<file path="src/rtl/dmem_responder_pkg.sv">
// Shared types and helpers for the data-memory responder.
package dmem_responder_pkg;

  localparam int unsigned DATA_W     = 32;
  localparam int unsigned REQ_ADDR_W = 16;

  typedef enum logic [1:0] {
    StIdle,
    StBusy,
    StResp
  } state_e;

  function automatic logic is_aligned(input logic [REQ_ADDR_W-1:0] addr);
    return addr[1:0] == 2'b00;
  endfunction

endpackage

</file>
<file path="src/rtl/dmem_array.sv">
// Word-addressed storage: synchronous write, registered read.
module dmem_array
  import dmem_responder_pkg::*;
#(
  parameter int unsigned ADDR_W = 6
) (
  input  logic              clk,
  input  logic              rst,
  input  logic              we,
  input  logic              re,
  input  logic [ADDR_W-1:0] addr,
  input  logic [DATA_W-1:0] wdata,
  output logic [DATA_W-1:0] rdata
);

  logic [DATA_W-1:0] mem [2**ADDR_W];
  logic [DATA_W-1:0] rdata_q;

  always_ff @(posedge clk) begin
    if (we) begin
      mem[addr] <= wdata;
    end
  end

  always_ff @(posedge clk or negedge rst) begin
    if (!rst) begin
      rdata_q <= '0;
    end else if (re) begin
      rdata_q <= mem[addr];
    end
  end

  assign rdata = rdata_q;

endmodule

</file>
<file path="src/rtl/dmem_responder.sv">
// Fixed-latency load/store responder with pipeline stall and flush handling.
module dmem_responder
  import dmem_responder_pkg::*;
#(
  parameter int unsigned ADDR_W  = 6,
  parameter int unsigned LATENCY = 2
) (
  input  logic                  clk,
  input  logic                  rst,
  input  logic                  flush,
  input  logic                  req_valid,
  input  logic                  req_wr,
  input  logic [REQ_ADDR_W-1:0] req_addr,
  input  logic [DATA_W-1:0]     req_wdata,
  output logic                  req_ready,
  output logic                  resp_valid,
  output logic [DATA_W-1:0]     resp_rdata,
  output logic                  resp_err,
  output logic                  stall
);

  localparam logic [3:0] CountInit = 4'(LATENCY - 1);

  state_e            state_q, state_d;
  logic [3:0]        count_q, count_d;
  logic              wr_q, wr_d;
  logic [ADDR_W-1:0] idx_q, idx_d;
  logic [DATA_W-1:0] wdata_q, wdata_d;
  logic              err_q, err_d;
  logic [DATA_W-1:0] rdata_q, rdata_d;
  logic              aligned, accept, enter_resp, load_done;
  logic [DATA_W-1:0] arr_rdata;
  logic              unused_addr;

  assign aligned     = is_aligned(req_addr);
  assign accept      = (state_q == StIdle) && req_valid && !flush && aligned;
  assign unused_addr = ^req_addr[REQ_ADDR_W-1:ADDR_W+2];

  always_ff @(posedge clk or negedge rst) begin
    if (!rst) begin
      state_q <= StIdle;
      count_q <= '0;
      wr_q    <= 1'b0;
      idx_q   <= '0;
      wdata_q <= '0;
      err_q   <= 1'b0;
      rdata_q <= '0;
    end else begin
      state_q <= state_d;
      count_q <= count_d;
      wr_q    <= wr_d;
      idx_q   <= idx_d;
      wdata_q <= wdata_d;
      err_q   <= err_d;
      rdata_q <= rdata_d;
    end
  end

  always_comb begin
    state_d = state_q;
    count_d = count_q;
    unique case (state_q)
      StIdle: begin
        if (accept) begin
          count_d = CountInit;
          state_d = (CountInit == 4'd0) ? StResp : StBusy;
        end
      end
      StBusy: begin
        count_d = count_q - 4'd1;
        // Stores already accepted must commit, so only loads abort on flush.
        if (flush && !wr_q) begin
          state_d = StIdle;
        end else if (count_q == 4'd1) begin
          state_d = StResp;
        end
      end
      StResp:  state_d = StIdle;
      default: state_d = StIdle;
    endcase
  end

  // Array is driven from the *_d values so LATENCY=1 can write/read on the acceptance edge.
  always_comb begin
    wr_d       = accept ? req_wr : wr_q;
    idx_d      = accept ? req_addr[ADDR_W+1:2] : idx_q;
    wdata_d    = accept ? req_wdata : wdata_q;
    err_d      = (state_q == StIdle) && req_valid && !flush && !aligned;
    enter_resp = (state_d == StResp) && (state_q != StResp);
    load_done  = (state_q == StResp) && !wr_q && !flush;
    rdata_d    = load_done ? arr_rdata : rdata_q;
  end

  always_comb begin
    req_ready  = (state_q == StIdle);
    resp_valid = (state_q == StResp) && !flush;
    resp_err   = err_q;
    stall      = (state_q == StBusy) || accept;
    resp_rdata = load_done ? arr_rdata : rdata_q;
  end

  dmem_array #(
    .ADDR_W(ADDR_W)
  ) u_array (
    .clk  (clk),
    .rst  (rst),
    .we   (enter_resp && wr_d),
    .re   (enter_resp && !wr_d),
    .addr (idx_d),
    .wdata(wdata_d),
    .rdata(arr_rdata)
  );

endmodule

</file>
<file path="config.mk">
export PLATFORM = ihp-sg13g2
export DESIGN_NAME = dmem_responder
export DESIGN_NICKNAME = d
export VERILOG_FILES = /design/src/rtl/dmem_responder_pkg.sv /design/src/rtl/dmem_array.sv /design/src/rtl/dmem_responder.sv
export SDC_FILE = /design/constraint.sdc
export NUM_CORES = 2
export LEC_CHECK = 0
export ABC_CLOCK_PERIOD_IN_PS = 2200
export BUFFER_PORTS_ARGS = -buffer_cell sg13g2_buf_2
export CORE_MARGIN = 24
export CORE_UTILIZATION = 55
export DETAILED_ROUTE_END_ITERATION = 8
export PLACE_DENSITY = 0.8
export SYNTH_ARGS = -nofsm -noshare
export SYNTH_HDL_FRONTEND = slang
export SYNTH_SLANG_ARGS = --single-unit
</file>
<file path="constraint.sdc">
create_clock -name clk -period 2.2 [get_ports clk]
set_input_delay 0.22 -clock clk [delete_from_list [all_inputs] [get_ports clk]]
set_output_delay 0.22 -clock clk [all_outputs]
set_load 0.02 [all_outputs]
</file>
==> impl_metrics.toml <==
[power]
p_sw_w = 0.0243
p_total_w = 0.113
intPower_w = 0.0889
combPwrFrac_pct = 15.3
power.density_nw_per_um2 = 492
swShare_pct = 21.4
irDropWorstVdd_mv = 24.0
p_clk_share_pct = 34.4
seqPwrFrac_pct = 50.3
leakage_nw = 8210

[detailed_routing]
detail-route-antenna-nets = 0
drc = 0
drtIter0Drc = 9825
wire_per_inst_um = 40.0
firstDrtPassIters = 6
drt-total-wl_um = 529000
post_drt_via_cell_ratio = 7.01
vias = 92600

[floorplanning]
fp.dieW_um = 619
die_h_um = 619
num_io_pins = 89
start_util_pct = 55.4
num_rows = 150
dieArea_um2 = 383000
tap_cells = 0
core_area_um2 = 324000

[outcome]
status = "finished, violations left"
violations = "max-fanout violations, negative setup slack"

[cts]
cts_tree = "built"
path_clk_slew_ns = 0.02
cts-htree-levels = 6
cts.sinks = 2158
ctsLongestPathBuffers = 4
numCtsBuffers = 351
root_buffer = "buf_16"
clk_latency_ns = 0.46

[setup_path]
r2r_end = "u_array.rdata[5]"
arrival_ns = 2.74
path_max_fanout = 8
startpoint_type = "register"
cp.required_ns = 2.52
startpoint = "state_q[1]"
r2r_slack_ns = -0.22
end_kind = "register"
reg2reg_depth = 18
path_class = "reg2reg"
r2r_start = "state_q[1]"

[min_path]
hold_class = "in2reg"
hold-path-endpoint = "idx_q[4]"
hold_depth = 2
min-delay-start = "req_addr[6]"

[synthesis]
ys_top_cells_by_area = "dfrbpq_1 59%, a21oi_1 9.6%, nor2_1 7.3%"
synthCells = 9520
synth_cell_types = 36
synth_area_um2 = 179000
synth_top_area_share_pct = 58.9
synth_seq_area_share_pct = 58.9
yosys.area.top_type = "dfrbpq_1"
ys_ff_latch = 2158
yosysWarnings = 1
avgSynthCellArea_um2 = 18.9

[grt]
grt_pass1_vias = 85500
antenna_found_initial = 0
grt_start_max_net_pins = 17
grt_overflow = 0
grt_util_all_layers_pct = 16.5
grt_pass1_wl_um = 731000

[final_layout]
stdcell_count = 13200
regArea_um2 = 106000
drive_gt1_share_pct = 15.7
synthToLayoutAreaGrowth_pct = 28.1
final_common_cell = "dfrbpq_1"
nNetsFinal = 13200
fin_util_pct = 71.0
num-fill-cells = 12300
final_cell_mix = "2,158 x dfrbpq_1, 2,048 x tiehi, 1,885 x a21oi_1, 1,810 x nor2_1, 952 x a22oi_1"
multiInputGateArea_um2 = 56800

[sta]
tightest_slew_ns = 0.605
period_needed_ns = 2.42
setup_ws_ns = -0.220
grt_setup_unrepaired = "true"
drv_slew = 0
maxSlewHeadroom_pct = 75.9
drv_fanout = 2
final_hold_viol_count = 0
setup_viol = 49
clock_skew_ns = 0.0207
fmax_mhz = 413
min_period_over_period_pct = 110

[place]
dpl_worst_slack_ns = -0.610
io_buffers = 80
placedCellCount = 12700
hpwl_um = 370000
place_congestion = 0.540

[job]
max-cap-violations = 0
## critical path, cell delays in order (launching register included)
cell	delay (ns)
dfrbpq_1	0.17
nand2b_1	0.10
or4_1	0.21
buf_8	0.11
buf_16	0.08
mux2_1	0.15
buf_8	0.12
buf_1	0.10
buf_8	0.09
buf_8	0.08
buf_16	0.09
buf_2	0.09
a22oi_1	0.09
nand4_1	0.17
buf_4	0.13
a22oi_1	0.12
buf_2	0.11
and4_1	0.19
a22oi_1	0.07
## registers in the layout, indices dropped and copies added, names as in the netlist
signal,cells
u_array.rdata,32
state_q,2
wdata_q,32
count_q,4
resp_err,1
idx_q,6
rdata_q,32
wr_q,1
u_array.mem,2048
## cell families (layout without fill, tap and decap cells)
logic type | Yosys count | in the layout | share of synthesized area, %
flops | 2158 | 2158 | 58.9
simple gates | 2861 | 2861 | 12.6
compound gates | 3230 | 3230 | 17.4
buf+inv | 1110 | 2747 | 9.52
mux | 158 | 158 | 1.60
other cells | 1 | 2049 | 0.00405
xor+xnor | 2 | 2 | 0.0162
## stage by stage
stage	TNS [ns]	hold WS (ns)	cell area (um2)
3_5_place_dp	-199.50	0.277	208000
4_1_cts	-1.63	0.00280	228000
2_1_floorplan	0	0.262	194000
6_report	-3.11	0.0915	230000
5_1_grt	-36.81	-0.0529	230000
3_3_place_gp	-192.72	0.271	208000
## cell usage after synthesis, drive strengths merged
cell / count
dfrbpq: 2158
a21oi: 1896
nor2: 1867
buf: 1033
a22oi: 952
nand2: 486
o21ai: 345
nand4: 202
nand3: 167
mux2: 158
inv: 77
and2: 56
a221oi: 33
and4: 30
and3: 19
nand2b: 11
nor2b: 11
a21o: 4
nor3: 4
or2: 4
nor4: 2
xnor2: 2
nand3b: 1
or4: 1
tiehi: 1
## worst max path at each step
stage | end | slack [ns] | cells past startpoint
floorplan | u_array.rdata[0] | 0.42 | 14
global placement | u_array.rdata[5] | -0.45 | 15
detailed placement | u_array.rdata[16] | -0.61 | 17
CTS | u_array.rdata[16] | -0.14 | 16
global route | u_array.rdata[14] | -0.31 | 17
finish | u_array.rdata[5] | -0.22 | 18
## power groups by stage
stage                     clock, W  sequential, W  combinational (W)
after floorplan                  0         0.0570            0.00726
after global placement           0         0.0572             0.0149
after detailed placement         0         0.0572             0.0152
after CTS                   0.0384         0.0568             0.0161
after global routing        0.0399         0.0570             0.0180
final                       0.0389         0.0569             0.0174
## per-layer routing
metal | global-route usage (%) | wire (um) | share of wire [%] | up-vias
Metal5 | 0.173 | 4230 | 0.80 | -
Metal4 | 3.28 | 74500 | 14 | 295
Metal3 | 24.9 | 215000 | 41 | 7854
Metal2 | 39.2 | 235000 | 44 | 44000
Metal1 | - | - | - | 40400
## layout make-up
cell class	count	area share [%]
Timing Repair Buffer	2276	14.9
Multi-Input combinational cell	6251	24.7
Sequential cell	2158	46.0
Inverter	77	0.188
Tie cell	2048	6.47
Clock inverter	1	0.00316
Clock buffer	393	7.75
Antenna cell	1	0.00237
## repair_timing
action,in CTS,in global routing
hold buffers,4,0
endpoints found under the setup margin,342,1042
pin swaps,149,175
hold endpoints to repair,4,0
resized for setup,144,176
setup buffers,56,56
No activity file was read; power rests on OpenSTA's default activity.
